**config.mk**
```make
export PLATFORM = ihp-sg13g2
export DESIGN_NAME = mull_lanes_pipe
export DESIGN_NICKNAME = d
export VERILOG_FILES = /design/src/rtl/mull_pkg.sv /design/src/rtl/mull_stage.sv /design/src/rtl/mull_lanes_pipe.sv
export SDC_FILE = /design/constraint.sdc
export NUM_CORES = 1
export LEC_CHECK = 0
export ABC_AREA = 1
export BUFFER_PORTS_ARGS = -buffer_cell sg13g2_buf_2
export CAP_MARGIN = 25
export CORE_AREA = 18 18 81 84
export DETAILED_ROUTE_END_ITERATION = 16
export DIE_AREA = 0 0 99 102
export SLEW_MARGIN = 0
export SYNTH_ARGS = -nofsm -noshare
export SYNTH_HDL_FRONTEND = slang
export SYNTH_SLANG_ARGS = --single-unit
```
**constraint.sdc**
```tcl
create_clock -name clk -period 0.9 [get_ports clk]
set_input_delay 0.045 -clock clk [delete_from_list [all_inputs] [get_ports clk]]
set_output_delay 0.045 -clock clk [all_outputs]
set_load 0.01 [all_outputs]
```
**src/rtl/mull_pkg.sv**
```systemverilog
// Shared constants, mode encodings and the per-lane boolean kernel for mull_lanes_pipe.
package mull_pkg;
   localparam int MULL_LANES_DEF  = 4;
   localparam int MULL_LANES_MIN  = 1;
   localparam int MULL_LANES_MAX  = 32;
   localparam int MULL_STAGES_DEF = 2;
   localparam int MULL_STAGES_MIN = 1;
   localparam int MULL_STAGES_MAX = 4;
   localparam int MULL_CNT_W      = 16;

   typedef enum logic {
      MULL_MODE_NAND = 1'b0,
      MULL_MODE_AND  = 1'b1
   } mull_mode_e;

   // One lane: (y0 & l) optionally inverted, then XORed with zf.
   function automatic logic mull_bit(input mull_mode_e mode, input logic y0,
                                     input logic zf, input logic l_bit);
      logic prod;
      prod = y0 & l_bit;
      if (mode == MULL_MODE_NAND) prod = ~prod;
      return prod ^ zf;
   endfunction
endpackage

```
**src/rtl/mull_stage.sv**
```systemverilog
// One pipeline slice: valid flag plus W data bits with load, hold and flush-clear.
module mull_stage
   import mull_pkg::*;
#(
   parameter int W = MULL_LANES_DEF
) (
   input  logic         clk,
   input  logic         rst_n,
   input  logic         flush,
   input  logic         load,
   input  logic         in_valid,
   input  logic [W-1:0] in_data,
   output logic         valid,
   output logic [W-1:0] data
);
   logic         valid_reg;
   logic [W-1:0] data_reg;

   // Data is only captured with a real beat so a stalled output never glitches.
   always_ff @(posedge clk or negedge rst_n) begin
      if (!rst_n) begin
         valid_reg <= 1'b0;
         data_reg  <= '0;
      end else if (flush) begin
         valid_reg <= 1'b0;
      end else if (load) begin
         valid_reg <= in_valid;
         if (in_valid) data_reg <= in_data;
      end
   end

   assign valid = valid_reg;
   assign data  = data_reg;
endmodule

```
**src/rtl/mull_lanes_pipe.sv**
```systemverilog
// Per-lane NAND/AND-XOR kernel followed by an elastic STAGES-deep pipeline.
// Define MULL_BEAT_CNT_EN to add the saturating beat_cnt retired-beat counter.
module mull_lanes_pipe
   import mull_pkg::*;
#(
   parameter int LANES  = MULL_LANES_DEF,
   parameter int STAGES = MULL_STAGES_DEF
) (
   input  logic             clk,
   input  logic             rst_n,
   input  logic             in_valid,
   output logic             in_ready,
   input  logic             zf,
   input  logic             y0,
   input  logic [LANES-1:0] l,
   input  logic             mode,
   input  logic             flush,
   output logic             out_valid,
   input  logic             out_ready,
   output logic [LANES-1:0] k
`ifdef MULL_BEAT_CNT_EN
   ,
   output logic [MULL_CNT_W-1:0] beat_cnt
`endif
);
   logic [LANES-1:0]  calc;
   logic [STAGES-1:0] stg_valid;
   logic [LANES-1:0]  stg_data [STAGES];
   logic [STAGES:0]   ready_chain;
   logic              run_reg;
   logic              accept;

   // Holds in_ready low until the first edge after reset release.
   always_ff @(posedge clk or negedge rst_n) begin
      if (!rst_n) run_reg <= 1'b0;
      else        run_reg <= 1'b1;
   end

   genvar gi;
   generate
      for (gi = 0; gi < LANES; gi++) begin : g_lane
         assign calc[gi] = mull_bit(mull_mode_e'(mode), y0, zf, l[gi]);
      end
   endgenerate

   // A stage may load when empty or when everything downstream of it drains.
   assign ready_chain[STAGES] = out_ready;
   assign in_ready = run_reg & ~flush & ready_chain[0];
   assign accept   = in_valid & in_ready;

   generate
      for (gi = 0; gi < STAGES; gi++) begin : g_stage
         assign ready_chain[gi] = ~stg_valid[gi] | ready_chain[gi+1];
         if (gi == 0) begin : g_first
            mull_stage #(.W(LANES)) u_stage (
               .clk      (clk),
               .rst_n    (rst_n),
               .flush    (flush),
               .load     (ready_chain[gi]),
               .in_valid (accept),
               .in_data  (calc),
               .valid    (stg_valid[gi]),
               .data     (stg_data[gi])
            );
         end else begin : g_rest
            mull_stage #(.W(LANES)) u_stage (
               .clk      (clk),
               .rst_n    (rst_n),
               .flush    (flush),
               .load     (ready_chain[gi]),
               .in_valid (stg_valid[gi-1]),
               .in_data  (stg_data[gi-1]),
               .valid    (stg_valid[gi]),
               .data     (stg_data[gi])
            );
         end
      end
   endgenerate

   assign out_valid = stg_valid[STAGES-1];
   assign k         = stg_data[STAGES-1];

`ifdef MULL_BEAT_CNT_EN
   logic [MULL_CNT_W-1:0] beat_cnt_reg;

   always_ff @(posedge clk or negedge rst_n) begin
      if (!rst_n)
         beat_cnt_reg <= '0;
      else if (flush)
         beat_cnt_reg <= '0;
      else if (out_valid && out_ready && (beat_cnt_reg != {MULL_CNT_W{1'b1}}))
         beat_cnt_reg <= beat_cnt_reg + 1'b1;
   end

   assign beat_cnt = beat_cnt_reg;
`endif
endmodule

```
==> results of run 1 <==
## area by class of cell
type | instances | area [sq um] | area share [%]
clock buffers | 3 | 27.2 | 2.28
flip-flops and latches | 11 | 539 | 45.1
repair buffers | 19 | 180 | 15.0
clock inverters | 1 | 5.44 | 0.455
multi-input cells | 44 | 399 | 33.4
inverters | 7 | 38.1 | 3.19
tie cells | 1 | 7.26 | 0.607
## worst paths after layout
path	to	depth (start not counted)	slack, ns
max	in_ready	6	0.1
min	run_reg	1	0.07
max reg2reg	g_stage[0].g_first.u_stage.data[3]	4	0.18
min reg2reg	g_stage[0].g_first.u_stage.data[2]	2	0.30
max in group asynchronous	g_stage[1].g_rest.u_stage.data[1]	2	0.64
min in group clk	g_stage[1].g_rest.u_stage.valid	4	0.11
## per-stage QoR
stage / setup slack (ns) / cells / hold slack [ns]
3_3_place_gp: 0.235 / 81 / 0.193
4_1_cts: 0.128 / 85 / 0.0116
3_5_place_dp: 0.213 / 81 / 0.198
6_report: 0.0951 / 86 / 0.0660
2_1_floorplan: 0.269 / 63 / 0.0977
5_1_grt: 0.0435 / 86 / 0.0522
## power breakdown
group | internal (uW) | total, uW | switching [uW]
sequential | 782 | 812 | 29.5
clock | 70.0 | 172 | 102
combinational | 98.4 | 178 | 79.3
total | 950 | 1160 | 211
## worst max-delay path: stages
cell and delay, ns:
dlygate4sd3_1 0.36, buf_2 0.09, nor2b_2 0.06, nand2_1 0.09
inv_1 0.04, buf_2 0.08
## layer usage
metal | vias up | GRT usage (%) | wire (um)
Metal2 | 169 | 6.86 | 948
Metal1 | 248 | - | -
Metal5 | - | 0 | 0
Metal3 | 7 | 3.64 | 642
Metal4 | 0 | 0 | 19
## cells by family (layout without fill, tap and decap cells)
family | Yosys count | in the layout | share of synthesized area, %
multiplexers | 4 | 4 | 7.38
other | 1 | 1 | 0.738
buffers and inverters | 7 | 30 | 3.87
AO/OA/AOI/OAI | 2 | 2 | 1.85
XOR/XNOR | 2 | 2 | 2.95
AND/OR/NAND/NOR | 36 | 36 | 28.4
flip-flops | 11 | 11 | 54.8
## what timing repair did
item,4_1_cts,5_1_grt
endpoints found under the hold margin,0,1
hold buffers,0,1
setup buffers,0,0
## placed cells by master, fill, tap and decap left out
cell type / n
a21oi_1: 1
nand2_2: 1
nand2_1: 30
xnor2_1: 1
mux2_1: 4
nor2b_2: 2
nand3_1: 2
xor2_1: 1
inv_1: 8
tiehi: 1
dlygate4sd3_1: 1
dfrbpq_1: 11
o21ai_1: 1
buf_2: 21
nor2_1: 1
==> summary.md, run 1 <==
| Metric | Value |
|---|---|
| Routed len/inst | 18.7 um |
| FMAX | about 1200 MHz |
| GRT Total Usage | under 10% |
| Area delta synth->final | 21.6% |
| Final Hold Vio Count | 0 |
| Routability cong. | 0.509 |
| Syn nets | 75 |
| Num ports | 18 |
| Fin crit share | 89.4% |
| Well tap count | 0 |
| Design Area, Final | 1200 sq um |
| Vias in the first global route | 487 |
| Critical Path Source | flush |
| Diodes inserted | 0 |
| Synth Cell Area | about 980 sq um |
| Post-DRT Antenna Nets | 0 |
| First-pass GRT wire length | ~2700 um |
| Ys flop type | dfrbpq_1 |
| Initial antenna violation count | 0 |
| Num rows | 17 |
| Setup TNS | 0 ns |
| RSZ-0062 raised after global routing | false |
| Area after DPL | 1150 sq um |
| Final Util | between 20% and 30% |
| Max-fanout violation count | 0 |
| Max-slew violations | 0 |
| Synth area leaders | dfrbpq_1 (55%), nand2_1 (22%), mux2_1 (7.4%) |
| Final setup fails | 0 |
| Initial Util | 24.5% |
| Initial DRC count | 22 |
| Clock sink count | 11 |
| CP arrival | 0.76 ns |
| Die footprint | 10,100 sq um |
| Min Clock Period, post-route | 0.805 ns |
| Clk_skew | 0.00469 ns |
| Pwr dens | 972 nW/um^2 |
| Vias per cell | 4.93 |
| CTS H-tree lvls | 1 |
| Worst min path class | primary input to asynchronous set/reset pin |
| Num CTS Buffers | 3 |
| Hpwl dp | 1340 um |
| Skew-Pair Late Insertion Delay | 0.17 ns |
| Core ar. | 4010 sq um |
| Outcome | finished, final reports clean |
| Syn_area_per_cell | around 16 sq um |
| Critical path type | primary input to output port |
| Final net count | 99 |
| Syn Inst Count | 63 |
| Root Buffer | buf_2 |
| Worst Path Max Fanout | 4 |
| Final wirelength | 1610 um |
| Top-count cell post-synth | nand2_1 |
| Worst-path clk slew | 0.07 ns |
| Synthesis-stage register bit count | 11 |
| CP Capture Type | output port |
| Power Total | 1160 uW |
| # resized after CTS | 0 |
| Leakage | 0.180 uW |
| Die extent in x | 99 um |
| Critical R2R Launch | run_reg |
| Worst slew pin tran | between 0.15 and 0.2 ns |
| Port Buffers | 17 |
| Max_slew headroom | 92.6% |
| Most frequent cells after synthesis | nand2_1 (30), dfrbpq_1 (11), inv_1 (7) |
| Max Cap Viol | 0 |
| Remaining global-route overflow | 0 |
| CTS tree | built |
| Largest net degree at the start of global routing | 9 |
| Critical Path RT | 0.85 ns |
| Die H | 102 um |
| Yosys warning count | 1 |
| Drt first pass iters | 2 |
| Residual DRC | 0 |
| Synth unique cells | 13 |
| Fillers | between 200 and 300 |
| Yosys top cell by area | dfrbpq_1 |
| Clock tree buffer depth | 2 |
| Fraction of layout cells with a size suffix above 1 | 27.9% |
| Startpoint Class | primary input |
| Maximum vdd drop | 2.06 mV |
| Seq/Total Area, Yosys | a little over half |
| Vias | 424 |
| Synth top area share | 54.8% |
(Power assumes the default switching activity.)
==> run 2, diff against run 1 <==
--- a/config.mk
+++ b/config.mk
@@ -6,11 +6,12 @@
 export NUM_CORES = 1
 export LEC_CHECK = 0
 export ABC_AREA = 1
-export BUFFER_PORTS_ARGS = -buffer_cell sg13g2_buf_2
+export BUFFER_PORTS_ARGS = -buffer_cell sg13g2_buf_1
 export CAP_MARGIN = 25
 export CORE_AREA = 18 18 81 84
 export DETAILED_ROUTE_END_ITERATION = 16
 export DIE_AREA = 0 0 99 102
+export SKIP_CTS_REPAIR_TIMING = 1
 export SLEW_MARGIN = 0
 export SYNTH_ARGS = -nofsm -noshare
 export SYNTH_HDL_FRONTEND = slang
==> constraint.sdc (replaced) <==
create_clock -name clk -period 0.8 [get_ports clk]
set_input_delay 0.04 -clock clk [delete_from_list [all_inputs] [get_ports clk]]
set_output_delay 0.04 -clock clk [all_outputs]
set_load 0.01 [all_outputs]
==> run 2 against run 1 <==
  * First-iteration DRC count increased by 4.5%
  * Design area increased by 0.15%
  * Combinational power increased by 7%
  * Clock power increased by 9.9%
  * Critical path type is now flip-flop to flip-flop
  * Critical path depth decreased by 1
  * Worst setup slack got worse by 0.049 ns
  * Highest routed layer unchanged
  * Sequential power increased by 13%
  * Die area unchanged
  * Total power increased by 11%
  * Sequential cell count unchanged
==> summary.md, run 2 (synthesis results as in run 1) <==
| Metric | Value |
|---|---|
| Well tap count | 0 (unchanged) |
| Hpwl dp | 1330 um (was 1340 um) |
| First-pass GRT wire length | 2520 um (was 2710 um) |
| Vias | 420 (was 424) |
| Diodes inserted | 0 (unchanged) |
| Fraction of layout cells with a size suffix above 1 | 17.4% (was 27.9%) |
| GRT Total Usage | 2.45% (was 2.54%) |
| Max stage delay on crit path | 0.20 ns (was 0.36 ns) |
| Switch Pwr | 237 uW (was 211 uW) |
| Clock sink count | 11 (unchanged) |
| Area delta synth->final | 21.8% (was 21.6%) |
| Die footprint | 10,100 sq um (unchanged) |
| Critical path type | flip-flop to flip-flop (was primary input to output port) |
| Clk pwr share | 14.6% (was 14.8%) |
| Pint | 1060 uW (was 950 uW) |
| Worst min path class | primary input to flip-flop (was primary input to asynchronous set/reset pin) |
| Critical Path, Cell by Cell | nand3_1, nand3_1, buf_4, nand2_1, nand2_1 (was dlygate4sd3_1, buf_2, nor2b_2, nand2_1, inv_1, buf_2) |
| Critical path's top delay family | simple AND/OR/NAND/NOR gates (was buffers and inverters) |
| CTS tree | built (unchanged) |
| Startpoint Class | flip-flop (was primary input) |
| Vias per cell | 4.88 (was 4.93) |
| Worst hold start | flush |
| Maximum vdd drop | 2.49 mV (was 2.06 mV) |
| Initial antenna violation count | 0 (unchanged) |
| Post-DRT Antenna Nets | 0 (unchanged) |
| Die H | 102 um (unchanged) |
| Largest net degree at the start of global routing | 9 (unchanged) |
| Num ports | 18 (unchanged) |
| Max Cap Viol | 0 (unchanged) |
| Residual DRC | 0 (unchanged) |
| Root Buffer | buf_2 (unchanged) |
| Max_slew headroom | 93.9% (was 92.6%) |
| Buf/Inv on CP | 1 (was 4) |
| Commonest non-fill, non-tap cell in the layout | nand2_1 (unchanged) |
| Vias in the first global route | 442 (was 487) |
| FF-to-FF path depth | 5 (was 4) |
| Commonest non-fill, non-tap cells in the layout | nand2_1 (26), buf_1 (16), dfrbpq_1 (10) (was nand2_1 (30), buf_2 (21), dfrbpq_1 (11)) |
| WHS Path Cells | 2 |
| Critical R2R Launch | g_stage[0].g_first.u_stage.valid (was run_reg) |
| Final net count | 99 (unchanged) |
| Critical Path Source | g_stage[0].g_first.u_stage.valid (was flush) |
| Routed len/inst | 18.9 um (was 18.7 um) |
| Setup ws final | 0.0464 ns (was 0.0951 ns) |
| Initial Util | 24.5% (unchanged) |
| Core ar. | 4010 sq um (unchanged) |
| Worst slew pin tran | 0.153 ns (was 0.185 ns) |
| Critical path depth in cells | 5 (was 6) |
| Clock tree buffer depth | 2 (unchanged) |
| Num CTS Buffers | 3 (unchanged) |
| Min Clock Period, post-route | 0.754 ns |
| Final Hold Vio Count | 0 (unchanged) |
| Skew-Pair Late Insertion Delay | 0.16 ns (was 0.17 ns) |
| Net Sw Frac | 18.3% (was 18.2%) |
| Sequential Power Share | 70.7% (was 69.9%) |
| Worst Path Max Fanout | 4 (unchanged) |
| Die extent in x | 99 um (unchanged) |
| CP Capture Type | flip-flop (was output port) |
| Pwr dens | 1080 nW/um^2 (was 972 nW/um^2) |
| Leakage | 0.177 uW (was 0.180 uW) |
| Num rows | 17 (unchanged) |
| CTS H-tree lvls | 1 (unchanged) |
| Max-fanout violation count | 0 (unchanged) |
| Max-slew violations | 0 (unchanged) |
| Remaining global-route overflow | 0 (unchanged) |
| Initial DRC count | 23 (was 22) |
| RSZ-0062 raised after global routing | true (was false) |
| Critical Path RT | 0.85 ns (about the same) |
| Gate power share | 14.8% (was 15.3%) |
| Final Util | 29.9% (was 29.8%) |
| Drt first pass iters | 4 (was 2) |
| Routability cong. | 0.509 (about the same) |
| Port Buffers | 17 (unchanged) |
| FMAX | 1330 MHz |
| CP arrival | 0.81 ns (was 0.76 ns) |
| Outcome | finished, final reports clean (unchanged) |
| Worst-path clk slew | 0.06 ns (was 0.07 ns) |
| Final wirelength | 1620 um (was 1610 um) |
| Clk_skew | 0.00286 ns (was 0.00469 ns) |
| Crit-path slowest cell | dfrbpq_1 (was dlygate4sd3_1) |
| Fin crit share | 94.2% |
| Final setup fails | 0 (unchanged) |
| Place WS | 0.0839 ns (was 0.213 ns) |
[run 2: layer usage]
metal   part of all wire, %  track usage [%]  wire [um]  up-vias
Metal4                 0.99                0         16        0
Metal3                   38             3.34        619        2
Metal1                    -                -          -      245
Metal5                    0                0          0        -
Metal2                   61             6.82        986      173
[run 2: worst reg2reg max path: cells and delay by family, from the launching register on]
family,cells,stage delay [ns]
DFF,1,0.20
buffers and inverters,1,0.12
and+or+nand+nor,4,0.33
[run 2: worst paths after layout]
| kind | endpoint | slack (ns) |
|---|---|---|
| max reg2reg | g_stage[0].g_first.u_stage.data[2] | 0.05 |
| min in group asynchronous | g_stage[1].g_rest.u_stage.valid | 0.10 |
| min reg2reg | g_stage[0].g_first.u_stage.data[1] | 0.30 |
| min | g_stage[1].g_rest.u_stage.valid | 0.06 |
| max | g_stage[0].g_first.u_stage.data[2] | 0.05 |
| max in group asynchronous | g_stage[1].g_rest.u_stage.data[3] | 0.50 |
[run 2: cell type report]
| class | instances | area, sq um |
|---|---|---|
| inverter | 7 | 39.9 |
| sequential | 11 | 541 |
| tie | 1 | 7.26 |
| clock buffer | 3 | 27.2 |
| fill | 283 | 2810 |
| clock inverter | 1 | 5.44 |
| multi-input combinational | 44 | 414 |
| timing repair buffer | 19 | 163 |
[run 2: through the flow]
step	cells	TNS, ns	hold WS [ns]	area, sq um	total power [uW]
after floorplan	63	0	0.0927	983	1020
after global placement	81	0	0.220	1120	1100
after detailed placement	81	0	0.232	1120	1110
after CTS	85	0	0.0475	1150	1300
after global routing	86	-0.0968	0.0581	1200	1370
final	86	0	0.0583	1200	1290
[run 2: power by group through the flow]
stage / registers, uW / logic (uW) / clock network (uW)
global placement: 926 / 178 / 0
floorplan: 934 / 89.9 / 0
detailed placement: 930 / 181 / 0
finish: 915 / 191 / 189
CTS: 916 / 181 / 199
global route: 924 / 215 / 228
==> run 3, diff against run 2 <==
==> constraint.sdc (replaced) <==
create_clock -name clk -period 0.9 [get_ports clk]
set_input_delay 0.045 -clock clk [delete_from_list [all_inputs] [get_ports clk]]
set_output_delay 0.045 -clock clk [all_outputs]
set_load 0.01 [all_outputs]
==> run 3 against run 2 <==
  * Routed wire length fell by 4.1%
  * Sequential share of layout area up 1.8 points
  * Non-clock buffer count decreased by 1
  * Die area did not move
  * Total power decreased by 12%
  * Sequential cell count is the same
  * Critical path depth is 1 lower
  * Highest routed layer unchanged
==> summary.md, run 3 (synthesis results as in run 1) <==
| Metric | Value |
|---|---|
| Residual DRC | 0 (unchanged) |
| Vias per cell | 4.89 (was 4.88) |
| Final wirelength | 1560 um (was 1620 um) |
| Max-fanout violation count | 0 (unchanged) |
| FMAX | about 1300 MHz |
| Skew-Pair Late Insertion Delay | 0.16 ns (about the same) |
| Num ports | 18 (unchanged) |
| Num rows | 17 (unchanged) |
| Initial antenna violation count | 0 (unchanged) |
| Largest net degree at the start of global routing | 9 (unchanged) |
| Clock tree buffer depth | 2 (unchanged) |
| Fin crit share | 85.6% |
| Multi-input logic area | 399 sq um (was 414 sq um) |
| CTS tree | built (unchanged) |
| Num CTS Buffers | 3 (unchanged) |
| Area after DPL | 1120 sq um (unchanged) |
| Commonest non-fill, non-tap cells in the layout | nand2_1 (30), buf_1 (17), dfrbpq_1 (11) (was nand2_1 (26), buf_1 (16), dfrbpq_1 (10)) |
| Startpoint Class | flip-flop (unchanged) |
| Clk_skew | 0.00200 ns (was 0.00286 ns) |
| Area delta synth->final | 16.8% (was 21.8%) |
| Sequential Area | 539 sq um (was 541 sq um) |
| Max_slew headroom | 92.2% (was 93.9%) |
| FF-to-FF path depth | 4 (was 5) |
| Routed len/inst | 18.3 um (was 18.9 um) |
| CTS H-tree lvls | 1 (unchanged) |
| Worst Path Max Fanout | 3 (was 4) |
| Maximum vdd drop | 6.81 mV (was 2.49 mV) |
| Drt first pass iters | 4 (unchanged) |
| Remaining global-route overflow | 0 (unchanged) |
| First-pass GRT wire length | 2630 um (was 2520 um) |
| Routability cong. | 0.509 (about the same) |
| Die extent in x | 99 um (unchanged) |
| Worst-path clk slew | 0.06 ns (about the same) |
| CP Capture Type | output port (was flip-flop) |
| Well tap count | 0 (unchanged) |
| Crit-path slowest cell | dfrbpq_1 (unchanged) |
| Critical Path Source | g_stage[1].g_rest.u_stage.valid (was g_stage[0].g_first.u_stage.valid) |
| Min Clock Period, post-route | 0.770 ns |
| Root Buffer | buf_2 (unchanged) |
| Die footprint | 10,100 sq um (unchanged) |
| Vias in the first global route | 472 (was 442) |
| Leakage | 0.180 uW (was 0.177 uW) |
| Outcome | finished, final reports clean (unchanged) |
| RSZ-0062 raised after global routing | false (was true) |
| Initial DRC count | 20 (was 23) |
| Setup TNS | 0 ns (unchanged) |
| CP arrival | 0.73 ns (was 0.81 ns) |
| Max-slew violations | 0 (unchanged) |
| Max Cap Viol | 0 (unchanged) |
| Final net count | 98 (was 99) |
| Die H | 102 um (unchanged) |
| Core ar. | 4010 sq um (unchanged) |
| GRT Total Usage | 2.46% (was 2.45%) |
| Critical path type | flip-flop to output port (was flip-flop to flip-flop) |
| Final Hold Vio Count | 0 (unchanged) |
| Worst hold start | flush (unchanged) |
| Critical R2R Launch | g_stage[1].g_rest.u_stage.valid (was g_stage[0].g_first.u_stage.valid) |
| Hpwl dp | 1360 um (was 1330 um) |
| WHS Path Cells | 2 (unchanged) |
| Clock sink count | 11 (unchanged) |
| Critical Path RT | 0.85 ns (about the same) |
| Max stage delay on crit path | 0.21 ns (was 0.20 ns) |
| Fraction of layout cells with a size suffix above 1 | 8.24% (was 17.4%) |
| Commonest non-fill, non-tap cell in the layout | nand2_1 (unchanged) |
| Diodes inserted | 0 (unchanged) |
| R2R setup slack | 0.17 ns (was 0.05 ns) |
| Pwr dens | 987 nW/um^2 (was 1080 nW/um^2) |
| Initial Util | 24.5% (unchanged) |
| Critical Path, Cell by Cell | nand3_1, nand2_1, inv_1, buf_1 (was nand3_1, nand3_1, buf_4, nand2_1, nand2_1) |
| Vias | 416 (was 420) |
| Fillers | 286 (was 283) |
| Final Util | 28.6% (was 29.9%) |
| Post-DRT Antenna Nets | 0 (unchanged) |
| Final setup fails | 0 (unchanged) |
| Port Buffers | 17 (unchanged) |
| Design Area, Final | 1150 sq um (was 1200 sq um) |
| Worst min path class | primary input to flip-flop (unchanged) |
| Worst slew pin tran | 0.196 ns (was 0.153 ns) |
[run 3: changes by cell type in the layout (fill, tap and decap cells not counted)]
cell | previous run | this run
buf_4 | 1 | 0
inv_2 | 1 | 0
nand2_1 | 26 | 30
buf_8 | 1 | 0
inv_1 | 7 | 8
nand2_2 | 5 | 1
buf_1 | 16 | 17
dfrbpq_1 | 10 | 11
dfrbpq_2 | 1 | 0
[run 3: layout make-up]
type / instances / area share, %
tie cells: 1 / 0.632
clock buffers: 3 / 2.37
flip-flops and latches: 11 / 46.9
repair buffers: 18 / 11.5
clock inverters: 1 / 0.474
multi-input cells: 44 / 34.8
inverters: 7 / 3.32
[run 3: layer usage]
layer   vias to the layer above  wire (um)  global-route usage [%]
Metal3                        4        612                    3.31
Metal4                        0         18                       0
Metal5                        -          0                       0
Metal2                      168        924                    6.91
Metal1                      244          -                       -
[run 3: where the power goes]
part / switching (uW) / internal [uW]
logic: 78.2 / 79.2
registers: 28.6 / 783
clock network: 95.2 / 69.8
total: 202 / 932
[run 3: through the flow]
stage | instances | setup WS [ns] | power, uW | hold WS [ns]
floorplan | 63 | 0.269 | 910 | 0.0977
global route | 85 | 0.0461 | 1200 | 0.0422
CTS | 85 | 0.115 | 1150 | 0.0467
global placement | 81 | 0.236 | 982 | 0.224
detailed placement | 81 | 0.190 | 988 | 0.228
finish | 85 | 0.130 | 1130 | 0.0533
[run 3: worst max-delay path, delay by kind of cell (launching register included)]
kind | cells | cell delay (ns)
simple gates | 2 | 0.24
flops | 1 | 0.21
buf+inv | 2 | 0.12
[run 3: final timing paths]
path                                                       to
min in group asynchronous                             run_reg
hold reg to reg            g_stage[0].g_first.u_stage.data[3]
max in group asynchronous   g_stage[1].g_rest.u_stage.data[1]
setup / recovery                                     in_ready
hold / removal                g_stage[1].g_rest.u_stage.valid
setup reg to reg           g_stage[0].g_first.u_stage.data[1]
